==> src/rtl/pulse_edge_generator.sv <==
`timescale 1ns/1ps
// Pulse edge generator: each accepted request yields one registered high pulse
// of programmable width followed by a guaranteed low gap. Optional one-deep
// request slot is built when PULSE_EDGE_GEN_QUEUE_EN is defined.
module pulse_edge_generator #(
  parameter int WIDTH_W = 8,
  parameter int MIN_LOW = 1
) (
  input  logic               clk,
  input  logic               rst,
  input  logic               start,
  input  logic [WIDTH_W-1:0] width,
  output logic               ready,
  output logic               pulse,
  output logic               done
);

  localparam logic [1:0] ST_IDLE = 2'd0;
  localparam logic [1:0] ST_HIGH = 2'd1;
  localparam logic [1:0] ST_LOW  = 2'd2;

  localparam logic [WIDTH_W-1:0] CNT_ONE  = WIDTH_W'(1);
  localparam logic [WIDTH_W-1:0] LOW_LOAD = WIDTH_W'(MIN_LOW - 1);

  logic [1:0]         state_q, state_d;
  logic [WIDTH_W-1:0] cnt_q, cnt_d;
  logic               pulse_q, pulse_d;
  logic               done_q, done_d;
  logic               accept;
  logic               cnt_zero;
  logic [WIDTH_W-1:0] load_cnt;

  // Counter holds remaining cycles minus one, so width==0 and width==1 both load zero
  // and the full-scale width never needs an extra counter bit.
  assign load_cnt = (width == '0) ? '0 : width - CNT_ONE;
  assign cnt_zero = (cnt_q == '0);
  assign accept   = start && ready;

`ifdef PULSE_EDGE_GEN_QUEUE_EN
  logic               pend_valid_q, pend_valid_d;
  logic [WIDTH_W-1:0] pend_cnt_q, pend_cnt_d;

  assign ready = !pend_valid_q;
`else
  assign ready = (state_q == ST_IDLE);
`endif

  always_comb begin
    state_d = state_q;
    cnt_d   = cnt_q;
    done_d  = 1'b0;
`ifdef PULSE_EDGE_GEN_QUEUE_EN
    pend_valid_d = pend_valid_q;
    pend_cnt_d   = pend_cnt_q;
`endif
    case (state_q)
      ST_IDLE: begin
        if (accept) begin
          state_d = ST_HIGH;
          cnt_d   = load_cnt;
        end
      end
      ST_HIGH: begin
        if (cnt_zero) begin
          state_d = ST_LOW;
          cnt_d   = LOW_LOAD;
        end else begin
          cnt_d = cnt_q - CNT_ONE;
        end
`ifdef PULSE_EDGE_GEN_QUEUE_EN
        if (accept) begin
          pend_valid_d = 1'b1;
          pend_cnt_d   = load_cnt;
        end
`endif
      end
      ST_LOW: begin
        if (cnt_zero) begin
          done_d = 1'b1;
`ifdef PULSE_EDGE_GEN_QUEUE_EN
          // Chain straight into the next pulse; the low gap has already been served.
          if (pend_valid_q) begin
            state_d      = ST_HIGH;
            cnt_d        = pend_cnt_q;
            pend_valid_d = 1'b0;
          end else if (accept) begin
            state_d = ST_HIGH;
            cnt_d   = load_cnt;
          end else begin
            state_d = ST_IDLE;
          end
`else
          state_d = ST_IDLE;
`endif
        end else begin
          cnt_d = cnt_q - CNT_ONE;
`ifdef PULSE_EDGE_GEN_QUEUE_EN
          if (accept) begin
            pend_valid_d = 1'b1;
            pend_cnt_d   = load_cnt;
          end
`endif
        end
      end
      default: begin
        state_d = ST_IDLE;
        cnt_d   = '0;
      end
    endcase
    pulse_d = (state_d == ST_HIGH);
  end

  always_ff @(posedge clk) begin
    if (rst) begin
      state_q <= ST_IDLE;
      cnt_q   <= '0;
      pulse_q <= 1'b0;
      done_q  <= 1'b0;
`ifdef PULSE_EDGE_GEN_QUEUE_EN
      pend_valid_q <= 1'b0;
      pend_cnt_q   <= '0;
`endif
    end else begin
      state_q <= state_d;
      cnt_q   <= cnt_d;
      pulse_q <= pulse_d;
      done_q  <= done_d;
`ifdef PULSE_EDGE_GEN_QUEUE_EN
      pend_valid_q <= pend_valid_d;
      pend_cnt_q   <= pend_cnt_d;
`endif
    end
  end

  assign pulse = pulse_q;
  assign done  = done_q;

endmodule

==> config.mk <==
export PLATFORM = ihp-sg13g2
export DESIGN_NAME = pulse_edge_generator
export DESIGN_NICKNAME = d
export VERILOG_FILES = /design/src/rtl/pulse_edge_generator.sv
export SDC_FILE = /design/constraint.sdc
export NUM_CORES = 1
export LEC_CHECK = 0
export BUFFER_PORTS_ARGS = -buffer_cell sg13g2_buf_1
export CORE_AREA = 35 35 98 101
export CTS_BUF_LIST = sg13g2_buf_16
export DETAILED_ROUTE_END_ITERATION = 10
export DIE_AREA = 0 0 133 136
export HOLD_SLACK_MARGIN = 0.08
export PLACE_DENSITY = 0.63
export SLEW_MARGIN = 20
export SYNTH_ARGS = -nofsm -noshare
export SYNTH_HDL_FRONTEND = slang
export SYNTH_SLANG_ARGS = --single-unit
export TNS_END_PERCENT = 50
==> constraint.sdc <==
create_clock -name clk -period 1.4 [get_ports clk]
set_input_delay 0.21 -clock clk [delete_from_list [all_inputs] [get_ports clk]]
set_output_delay 0.21 -clock clk [all_outputs]
set_load 0.05 [all_outputs]
==> ihp-sg13g2_excerpts/config.mk <==
# Excerpt of ihp-sg13g2/config.mk
# A value set with ?= is a default, which the design's own settings replace.
export DONT_USE_CELLS += \
sg13g2_lgcp_1 \
sg13g2_sighold \
sg13g2_slgcp_1 \
sg13g2_dfrbp_2
export CORE_MARGIN ?= 17.5
export PLACE_DENSITY ?= 0.65
export MIN_ROUTING_LAYER    ?= Metal2
export MAX_ROUTING_LAYER    ?= Metal5
==> ihp-sg13g2_excerpts/tech.lef <==
# Excerpt of ihp-sg13g2/lef/sg13g2_tech.lef
LAYER Metal2
  TYPE ROUTING ;
  DIRECTION VERTICAL ;
  PITCH 0.48 ;
  WIDTH 0.20 ;
END Metal2
LAYER Metal3
  TYPE ROUTING ;
  DIRECTION HORIZONTAL ;
  PITCH 0.42 ;
  WIDTH 0.20 ;
END Metal3
LAYER Metal4
  TYPE ROUTING ;
  DIRECTION VERTICAL ;
  PITCH 0.48 ;
  WIDTH 0.20 ;
END Metal4
LAYER Metal5
  TYPE ROUTING ;
  DIRECTION HORIZONTAL ;
  PITCH 0.42 ;
  WIDTH 0.20 ;
END Metal5
# Excerpt of ihp-sg13g2/lef/sg13g2_stdcell.lef
SITE CoreSite
  CLASS CORE ;
  SIZE 0.48 BY 3.78 ;
END CoreSite
==> ihp-sg13g2_excerpts/setRC.tcl <==
# Excerpt of ihp-sg13g2/setRC.tcl
# Resistance in kohm and capacitance in pF, per um of wire. Final timing uses extracted values instead.
set_layer_rc -layer Metal2 -resistance 2.53519E-03 -capacitance 1.69121E-04
set_layer_rc -layer Metal3 -resistance 1.54329E-03 -capacitance 1.82832E-04
set_layer_rc -layer Metal4 -resistance 6.31424E-04 -capacitance 1.66454E-04
set_layer_rc -layer Metal5 -resistance 6.84051E-04 -capacitance 8.57431E-05
set_wire_rc -signal -resistance 2.07259E-03 -capacitance 1.73072E-04
set_wire_rc -clock -resistance 2.48603E-03 -capacitance 1.44812E-04
==> ihp-sg13g2_excerpts/cells.lib <==
/* Excerpt of the cell library that the flow read, with its values unchanged. It holds, for a
   selection of cell families, the type with the most total area after synthesis of run 1. Some
   cells of the worst setup path after layout of run 1 are included. Delay tables are given for some
   arcs of that path. Of an arc's conditions, only those that set its delay on the path are kept.
   Other cells, attributes and tables are omitted. */
/* ihp-sg13g2/lib/sg13g2_stdcell_typ_1p20V_25C.lib */
library (sg13g2_stdcell_typ_1p20V_25C) {
  delay_model : table_lookup;
  capacitive_load_unit (1,pf);
  leakage_power_unit : "1pW";
  time_unit : "1ns";
  voltage_unit : "1V";
  nom_temperature : 25;
  nom_voltage : 1.2;
  operating_conditions (sg13g2_stdcell_typ_1p20V_25C) {
    process : 1;
    temperature : 25;
    voltage : 1.2;
  }
  lu_table_template (TIMING_DELAY_7x7ds1) {
    variable_1 : input_net_transition;
    variable_2 : total_output_net_capacitance;
  }
  cell (sg13g2_a21o_1) {
    area : 12.7008;
    pin (X) {
      direction : "output";
      function : "((A1*A2)+B1)";
      timing () {
        related_pin : "A2";
        timing_sense : positive_unate;
        timing_type : combinational;
        when : "!B1";
        cell_fall (TIMING_DELAY_7x7ds1) {
          index_1 ("0.0186, 0.0966, 0.174, 0.3294, 0.6408, 1.263, 2.5074");
          index_2 ("0.001, 0.0234, 0.039, 0.0648, 0.108, 0.18, 0.3");
          values ( \
            "0.100553, 0.165033, 0.201213, 0.259171, 0.355489, 0.515701, 0.782203", \
            "0.131804, 0.196942, 0.23306, 0.291116, 0.387456, 0.548023, 0.814058", \
            "0.153553, 0.220067, 0.256482, 0.31468, 0.411171, 0.57123, 0.837844", \
            "0.18601, 0.25557, 0.292401, 0.350942, 0.447564, 0.607951, 0.87445", \
            "0.229472, 0.306266, 0.343796, 0.40263, 0.499519, 0.660145, 0.926723", \
            "0.282862, 0.371853, 0.412092, 0.472445, 0.56862, 0.728643, 0.996356", \
            "0.351107, 0.459021, 0.503041, 0.567354, 0.664991, 0.826321, 1.09324" \
          );
        }
      }
    }
    pin (A1) {
      direction : "input";
      capacitance : 0.00271758;
    }
    pin (A2) {
      direction : "input";
      capacitance : 0.00280734;
    }
    pin (B1) {
      direction : "input";
      capacitance : 0.00263163;
    }
  }
  cell (sg13g2_a21oi_1) {
    area : 9.072;
    cell_leakage_power : 114.477;
    pin (Y) {
      direction : "output";
      function : "!((A1*A2)+B1)";
    }
    pin (A1) {
      direction : "input";
      capacitance : 0.00301392;
    }
    pin (A2) {
      direction : "input";
      capacitance : 0.00304949;
    }
    pin (B1) {
      direction : "input";
      capacitance : 0.00287829;
    }
  }
  cell (sg13g2_buf_8) {
    area : 23.5872;
    cell_leakage_power : 692.69;
    pin (X) {
      direction : "output";
      function : "A";
    }
    pin (A) {
      direction : "input";
      capacitance : 0.00856578;
    }
  }
  cell (sg13g2_dfrbpq_1) {
    area : 48.9888;
    cell_leakage_power : 510.516;
    pin (Q) {
      direction : "output";
      function : "IQ";
      timing () {
        related_pin : "CLK";
        timing_sense : non_unate;
        timing_type : rising_edge;
        cell_rise (TIMING_DELAY_7x7ds1) {
          index_1 ("0.0186, 0.0966, 0.174, 0.3294, 0.6408, 1.263, 2.5074");
          index_2 ("0.001, 0.0234, 0.039, 0.0648, 0.108, 0.18, 0.3");
          values ( \
            "0.156312, 0.221556, 0.264872, 0.336742, 0.456284, 0.655461, 0.98727", \
            "0.193883, 0.259702, 0.303134, 0.374646, 0.494267, 0.693571, 1.02603", \
            "0.219552, 0.28525, 0.328671, 0.400172, 0.519756, 0.718981, 1.05283", \
            "0.258003, 0.323679, 0.367198, 0.438686, 0.558207, 0.75734, 1.0894", \
            "0.313349, 0.378983, 0.422406, 0.494019, 0.613563, 0.812697, 1.14462", \
            "0.389671, 0.455303, 0.498808, 0.570266, 0.689911, 0.889149, 1.22102", \
            "0.492522, 0.55849, 0.601935, 0.673454, 0.793027, 0.992345, 1.32417" \
          );
        }
      }
    }
    pin (CLK) {
      direction : "input";
      capacitance : 0.00276968;
    }
    pin (D) {
      direction : "input";
      capacitance : 0.00141962;
    }
    pin (RESET_B) {
      direction : "input";
      capacitance : 0.00508666;
    }
    ff (IQ,IQN) {
      clear : "RESET_B'";
      clocked_on : "CLK";
      next_state : "D";
    }
  }
  cell (sg13g2_nand2b_1) {
    area : 9.072;
    pin (Y) {
      direction : "output";
      function : "!(!A_N*B)";
      timing () {
        related_pin : "B";
        timing_sense : negative_unate;
        timing_type : combinational;
        cell_fall (TIMING_DELAY_7x7ds1) {
          index_1 ("0.0186, 0.0966, 0.174, 0.3294, 0.6408, 1.263, 2.5074");
          index_2 ("0.001, 0.0234, 0.039, 0.0648, 0.108, 0.18, 0.3");
          values ( \
            "0.0378554, 0.132506, 0.196462, 0.302053, 0.478916, 0.773413, 1.26427", \
            "0.0611691, 0.167966, 0.232847, 0.338875, 0.515902, 0.81089, 1.30158", \
            "0.0754259, 0.198831, 0.266945, 0.37446, 0.551809, 0.846785, 1.33795", \
            "0.0940075, 0.24977, 0.326231, 0.441276, 0.622631, 0.918241, 1.40941", \
            "0.118875, 0.329258, 0.423382, 0.556032, 0.754215, 1.0608, 1.55492", \
            "0.15409, 0.447406, 0.570418, 0.737968, 0.97323, 1.31611, 1.83709", \
            "0.205912, 0.609021, 0.783527, 1.00924, 1.31097, 1.72908, 2.32408" \
          );
        }
      }
    }
    pin (A_N) {
      direction : "input";
      capacitance : 0.00224218;
    }
    pin (B) {
      direction : "input";
      capacitance : 0.00302537;
    }
  }
  cell (sg13g2_nor2_1) {
    area : 7.2576;
    cell_leakage_power : 82.9235;
    pin (Y) {
      direction : "output";
      function : "!(A+B)";
    }
    pin (A) {
      direction : "input";
      capacitance : 0.00304068;
    }
    pin (B) {
      direction : "input";
      capacitance : 0.00291906;
    }
  }
  cell (sg13g2_o21ai_1) {
    area : 9.072;
    cell_leakage_power : 126.64;
    pin (Y) {
      direction : "output";
      function : "!((A1+A2)*B1)";
    }
    pin (A1) {
      direction : "input";
      capacitance : 0.00337155;
    }
    pin (A2) {
      direction : "input";
      capacitance : 0.0033406;
    }
    pin (B1) {
      direction : "input";
      capacitance : 0.00320963;
    }
  }
}
; Use of the excerpt's cells after synthesis of run 1
[synth_cells_by_type]
columns = cell, count, total_area_um2
row1 = dfrbpq_1, 11, 538.9
row2 = o21ai_1, 15, 136.1
row3 = buf_8, 5, 117.9
row4 = a21oi_1, 11, 99.8
row5 = nor2_1, 10, 72.6
row6 = a21o_1, 3, 38.1
row7 = nand2b_1, 3, 27.2
row8 = other types (25), 65, 693.0
row9 = all cells, 123, 1723.6

; Cell delays on the worst setup path of the routed design of run 1
; Extracted parasitics: loads include the wires, and delays are computed at the effective capacitance, not at the whole load.
[layout_path_start]
path_kind = flip-flop to flip-flop
launch_clk_at_ns = 0.1216
[layout_arcs]
columns = cell, pins, edges, input_wire_delay_ns, input_transition_ns, load_pF, cell_delay_ns
row1 = dfrbpq_1, CLK -> Q, rise -> rise, 0.0000, 0.0224, 0.0187, 0.2095
row2 = buf_1, A -> X, rise -> rise, 0.0003, 0.0835, 0.0303, 0.1627
row3 = nand2b_1, B -> Y, rise -> fall, 0.0002, 0.1293, 0.0256, 0.1899
row4 = buf_1, A -> X, fall -> fall, 0.0005, 0.1611, 0.0156, 0.1397
row5 = o21ai_1, A2 -> Y, fall -> rise, 0.0001, 0.0593, 0.0060, 0.1100
row6 = nand2b_1, B -> Y, rise -> fall, 0.0000, 0.0973, 0.0056, 0.0832
row7 = a21o_1, A2 -> X, fall -> fall, 0.0001, 0.0522, 0.0072, 0.1319
row8 = a21oi_1, A1 -> Y, fall -> rise, 0.0001, 0.0386, 0.0024, 0.0621
[layout_path_end]
arrival_time_ns = 1.2118
required_time_ns = 1.3934
path_slack_ns = 0.1816

==> results.json, run 1 <==
{
  "synth-compound-area-share": 0.222,
  "dieHeight_um": 136,
  "fin_cells": 151,
  "ys_seq_elements": 11,
  "clk_pin_slew_ns": 0.02,
  "drc": 0,
  "fmax_mhz": 821,
  "die_width_um": 133,
  "cts_inserted_buffers": 3,
  "p_per_area_mw_per_mm2": 698,
  "synth_flop_cell": "dfrbpq_1",
  "grt_pass1_vias": 892,
  "critPathCaptureType": "flip-flop",
  "drt-total-wl_mm": 3.47,
  "initial_core_util": 0.453,
  "leakage_nw": 124,
  "netlist_area_sq_mm": 0.00172,
  "worstPathArrival_ns": 1.21,
  "drtIter0Drc": 26,
  "overflow": 0,
  "yosys_warnings": 1,
  "cap_violations": 0,
  "grt_setup_unrepaired": "no",
  "antenna_found_initial": 0,
  "h-tree-depth": 1,
  "power_mw": 1.36,
  "cts_tree": "done",
  "vdd_drop_max_v": 0.00589,
  "boundaryPins": 14,
  "io_buffers": 13,
  "dr.pass1.iters": 4,
  "crit_type": "flip-flop to flip-flop",
  "fin_skew_ns": 0.00218,
  "cp-endpoint": "cnt_q[6]",
  "synthDistinctLibCells": 32,
  "cp-start-kind": "flip-flop",
  "fp.coreArea_sq_mm": 0.00380,
  "antenna-diode-count": 0,
  "tightestPinTransition_ns": 0.292,
  "grtUsageTotal": 0.0260,
  "crit_start": "pulse",
  "slew_headroom": 0.883,
  "synth_area_per_cell_sq_um": 14.0,
  "p_sw_uw": 384,
  "gp_congestion": 0.492,
  "grt_max_degree": 9,
  "area_growth_pct": 13.2,
  "fin_nets": 163,
  "power.share.switching": 0.282,
  "comb_power_share": 0.305,
  "synth_comb_area_leader": "simple AND/OR/NAND/NOR gates",
  "r2r_setup_slack_ns": 0.18,
  "worstPathCellList": "buf_1, nand2b_1, buf_1, o21ai_1, nand2b_1, a21o_1, a21oi_1",
  "seqPwrFrac": 0.389,
  "clk_path_buf_depth": 2,
  "ys_top_cells_by_area": "dfrbpq_1, o21ai_1, buf_8, a21oi_1, nor2_1",
  "num_rows": 16,
  "clock_sinks": 11,
  "ant_nets": 0,
  "synth_xor_area_frac": 0.0253,
  "critical-path-max-stage-delay_ns": 0.21,
  "cts_setup_buffers": 0,
  "clock-root-buffer": "buf_16",
  "crit_path_top_delay_cell": "dfrbpq_1",
  "setup_tns_ns": 0,
  "final-hold-violation-count": 0,
  "syn_inst": 123,
  "tapCellCount": 0,
  "viasPerCell": 6.15,
  "path_max_fanout": 6,
  "wl_per_cell_um": 23.0,
  "drv_slew": 0,
  "yosysSeqAreaShare": 0.313,
  "r2r_cells": 7,
  "min_period_ns": 1.22,
  "clkPwrFrac": 0.306,
  "drv_fanout": 0,
  "netlist.area_leader.share": 0.313,
  "fillers": 231,
  "yosys.area.top_type": "dfrbpq_1",
  "critical_path_required_ns": 1.39,
  "dp_hpwl_mm": 2.73,
  "reg2reg_from": "pulse",
  "power.internal_uw": 977,
  "min_path_type": "input port to flip-flop",
  "place_inst": 147,
  "finalCritPeriodShare": 0.870,
  "clk_latency_ns": 0.12,
  "setup_viol": 0,
  "finalInstanceArea_sq_mm": 0.00195,
  "outcome": "complete, no violations",
  "synthMuxAreaShare": 0.0221,
  "drive_gt1_frac": 0.0861,
  "seqCellArea_sq_um": 539,
  "vias": 929,
  "multi_input_area_sq_um": 1000,
  "r2r-end": "cnt_q[6]",
  "cts-resized-gates": 0,
  "grt_pass1_wl_mm": 5.26,
  "dieArea_sq_mm": 0.0181,
  "ctsHoldBuffers": 0,
  "synth-simple-area-share": 0.311,
  "placed_area_sq_mm": 0.00181
}
[state kept, by name, summed over array words and instances, names as in the netlist]
signal,cells
state_q,1
pulse,1
cnt_q,8
done,1
[cells by family after synthesis]
| group | Yosys count |
|---|---|
| and+or+nand+nor | 55 |
| buffers and inverters | 14 |
| other | 1 |
| AOI/OAI and AO/OA | 37 |
| muxes | 2 |
| xor gates and xnor gates | 3 |
| DFF | 11 |
[metal layers]
layer   up-vias  wire length, um  global-route usage
Metal1      491                -                   -
Metal3       10             1780              0.0453
Metal2      428             1670              0.0601
Metal5        -                0                   0
Metal4        0               21                   0
[layout by cell type, fill, tap and decap left out, drive strengths merged, types with 2 or more instances in the layout]
| cell | instances |
|---|---|
| a21o | 4 |
| nand3b | 4 |
| buf | 24 |
| or2 | 5 |
| inv | 8 |
| nor3 | 9 |
| nand3 | 3 |
| dfrbpq | 11 |
| a221oi | 2 |
| nand4 | 2 |
| nand2 | 6 |
| tiehi | 11 |
| xnor2 | 2 |
| a22oi | 2 |
| mux2 | 2 |
| a21oi | 14 |
| o21ai | 15 |
| nor2 | 10 |
| nor4 | 5 |
| nand2b | 3 |
| nor2b | 4 |
| and2 | 3 |
[layout make-up]
type	count	area share
repair buffers	21	0.0781
inverters	7	0.0195
clock inverters	1	0.00279
multi-input cells	97	0.513
tie cells	11	0.0409
flip-flops and latches	11	0.276
clock buffers	3	0.0698
[how the worst min path moves through the flow]
stage / startpoint / to / depth (start not counted)
after floorplan: rst / cnt_q[0] / 1
after global placement: state_q[1] / pulse / 1
after detailed placement: state_q[1] / pulse / 1
after CTS: rst / cnt_q[1] / 2
after global routing: rst / cnt_q[1] / 2
final: rst / cnt_q[1] / 2
[stage by stage]
step	setup WS (ns)	hold WS, ns	util
after detailed placement	0.147	0.298	0.476
final	0.182	0.266	0.513
after floorplan	0.0881	0.266	-
after global routing	0.0954	0.278	0.513
after global placement	0.189	0.301	0.476
after CTS	0.203	0.268	0.513
[power groups by stage]
stage / Sequential, mW / Clock [mW] / Combinational, mW
after CTS: 0.529 / 0.423 / 0.410
after global routing: 0.534 / 0.436 / 0.453
after global placement: 0.531 / 0 / 0.404
after detailed placement: 0.532 / 0 / 0.403
after floorplan: 0.530 / 0 / 0.367
final: 0.529 / 0.416 / 0.415
[Yosys cell counts, drive strengths merged, types with 3 or more instances]
library cell / n
nand3b: 4
and2: 3
nor3: 9
nor4: 5
buf: 7
nor2: 10
nand3: 3
a21o: 4
a21oi: 14
inv: 7
or2: 5
nand2b: 3
nand2: 6
o21ai: 15
dfrbpq: 11
nor2b: 4
[critical path, delay by kind of cell (launching register included)]
kind / cells / cell delay (ns)
and+or+nand+nor: 2 / 0.27
DFF: 1 / 0.21
buffers and inverters: 2 / 0.30
AOI/OAI and AO/OA: 3 / 0.30
No activity file was read; power rests on OpenSTA's default activity.
==> inputs of run 2 (changes only) <==
--- a/config.mk
+++ b/config.mk
@@ -11,7 +11,7 @@
 export DETAILED_ROUTE_END_ITERATION = 10
 export DIE_AREA = 0 0 133 136
 export HOLD_SLACK_MARGIN = 0.08
-export PLACE_DENSITY = 0.63
+export PLACE_DENSITY = 0.75
 export SLEW_MARGIN = 20
 export SYNTH_ARGS = -nofsm -noshare
 export SYNTH_HDL_FRONTEND = slang
==> run 2 against run 1 <==
Worst setup slack got worse by 0.044 ns. Final cell count shrank 0.66%. Sequential cell count stayed put. Count of clock-buffer cells in the layout unchanged. Fmax shrank 3.5%. Sequential share of layout area rose by 0.10 points. Combinational power decreased by 3%. Final area decreased by 0.37%. Global-route usage increased by 0.11 points. Register-to-register slack worse by 0.04 ns.
==> results.json, run 2 (synthesized netlist as in run 1, its figures left out) <==
{
  "dr.pass1.iters": 4,
  "min_period_ns": 1.26,
  "drv_slew": 0,
  "grt_pass1_wl_mm": 5.65,
  "vias": 928,
  "layout_setup_ws_ns": 0.138,
  "cts_tree": "done",
  "r2r_cells": 6,
  "drv_fanout": 0,
  "cts_inserted_buffers": 3,
  "p_per_area_mw_per_mm2": 698,
  "antenna-diode-count": 0,
  "r2r-end": "cnt_q[0]",
  "area_growth_pct": 12.7,
  "leakage_nw": 124,
  "grtUsageTotal": 0.0270,
  "cap_violations": 0,
  "final-hold-violation-count": 0,
  "final_cell_mix": "buf_1, o21ai_1, a21oi_1, dfrbpq_1, tiehi",
  "vdd_drop_max_v": 0.00390,
  "outcome": "complete, no violations",
  "ctsHoldBuffers": 0,
  "fin_nets": 162,
  "metal3_length_mm": 1.65,
  "dieHeight_um": 136,
  "wl_metal2_mm": 1.66,
  "clk_latency_ns": 0.12,
  "power_mw": 1.36,
  "boundaryPins": 14,
  "antenna_found_initial": 0,
  "fin_cells": 150,
  "tapCellCount": 0,
  "drc": 0,
  "num_rows": 16,
  "finalCritPeriodShare": 0.902,
  "fmax_mhz": 792,
  "largest_register_ffs": 8,
  "grt_setup_unrepaired": "no",
  "slew_headroom": 0.903,
  "grt_pass1_vias": 963,
  "ant_nets": 0,
  "whs_ns": 0.268,
  "h-tree-depth": 1,
  "wl_per_cell_um": 22.8,
  "clk_path_buf_depth": 2,
  "cts-resized-gates": 0,
  "top_register": "cnt_q",
  "holdPathEnd": "cnt_q[1]",
  "place_inst": 146,
  "clk_pin_slew_ns": 0.02,
  "cts_setup_buffers": 0,
  "min_path_type": "input port to flip-flop",
  "layout_commonest_cell": "buf_1",
  "fillers": 229,
  "setup_tns_ns": 0,
  "worstPathArrival_ns": 1.26,
  "cp-start-kind": "flip-flop",
  "critical_path_required_ns": 1.39,
  "overflow": 0,
  "path_max_fanout": 7,
  "drtIter0Drc": 53,
  "io_buffers": 13,
  "min_from": "rst",
  "initial_core_util": 0.453,
  "dieArea_sq_mm": 0.0181,
  "clock-root-buffer": "buf_16",
  "drt-total-wl_mm": 3.42,
  "r2r_setup_slack_ns": 0.14,
  "die_width_um": 133,
  "tightestPinTransition_ns": 0.243,
  "route.metal4.wl_um": 110,
  "setup_viol": 0,
  "clock_sinks": 11,
  "fin_skew_ns": 0.000575,
  "reg2reg_from": "cnt_q[5]",
  "gp_congestion": 0.491,
  "critPathCaptureType": "flip-flop",
  "hold_depth": 2,
  "grt_max_degree": 8,
  "drive_gt1_frac": 0.0867,
  "crit_type": "flip-flop to flip-flop",
  "viasPerCell": 6.19,
  "fp.coreArea_sq_mm": 0.00380,
  "dpl_worst_slack_ns": 0.189,
  "dp_hpwl_mm": 2.75
}
==> run 2: final cells by class <==
cell class	instances	area, sq um	area share
Timing Repair Buffer	20	145	0.0747
Inverter	7	38.1	0.0196
Clock inverter	1	5.44	0.00280
Sequential cell	11	539	0.277
Clock buffer	3	136	0.0700
Tie cell	11	79.8	0.0411
Multi-Input combinational cell	97	1000	0.514
==> run 2: power by group <==
group          internal, mW  switching [mW]
Combinational         0.166           0.238
Clock                 0.314           0.105
Sequential            0.494          0.0392
Total                 0.974           0.382
==> run 2: worst max-delay path, cell delays in order, from the launching register on <==
cell and delay (ns):
dfrbpq_1 0.21, nor4_2 0.21, and2_1 0.23, a21o_2 0.18, buf_1 0.13, a221oi_1 0.07, nor3_2 0.10
==> run 2: routing by layer <==
layer,share of wire,vias to the layer above,track usage
Metal2,0.49,414,0.0641
Metal3,0.48,24,0.0459
Metal1,-,490,-
Metal4,0.032,0,0
Metal5,0,-,0
==> run 2: worst max path at each step <==
stage | start | endpoint | slack [ns] | depth (start not counted)
CTS | cnt_q[7] | cnt_q[0] | 0.15 | 6
floorplan | pulse | cnt_q[6] | 0.09 | 7
finish | cnt_q[5] | cnt_q[0] | 0.14 | 6
global route | cnt_q[7] | cnt_q[0] | 0.06 | 6
detailed placement | width[0] | cnt_q[0] | 0.19 | 5
global placement | width[0] | cnt_q[0] | 0.18 | 5
==> run 2: per-stage QoR <==
| step | utilization | area [sq um] |
|---|---|---|
| floorplan | - | 1800 |
| global placement | 0.474 | 1800 |
| detailed placement | 0.474 | 1800 |
| CTS | 0.511 | 1940 |
| global route | 0.511 | 1940 |
| finish | 0.511 | 1940 |
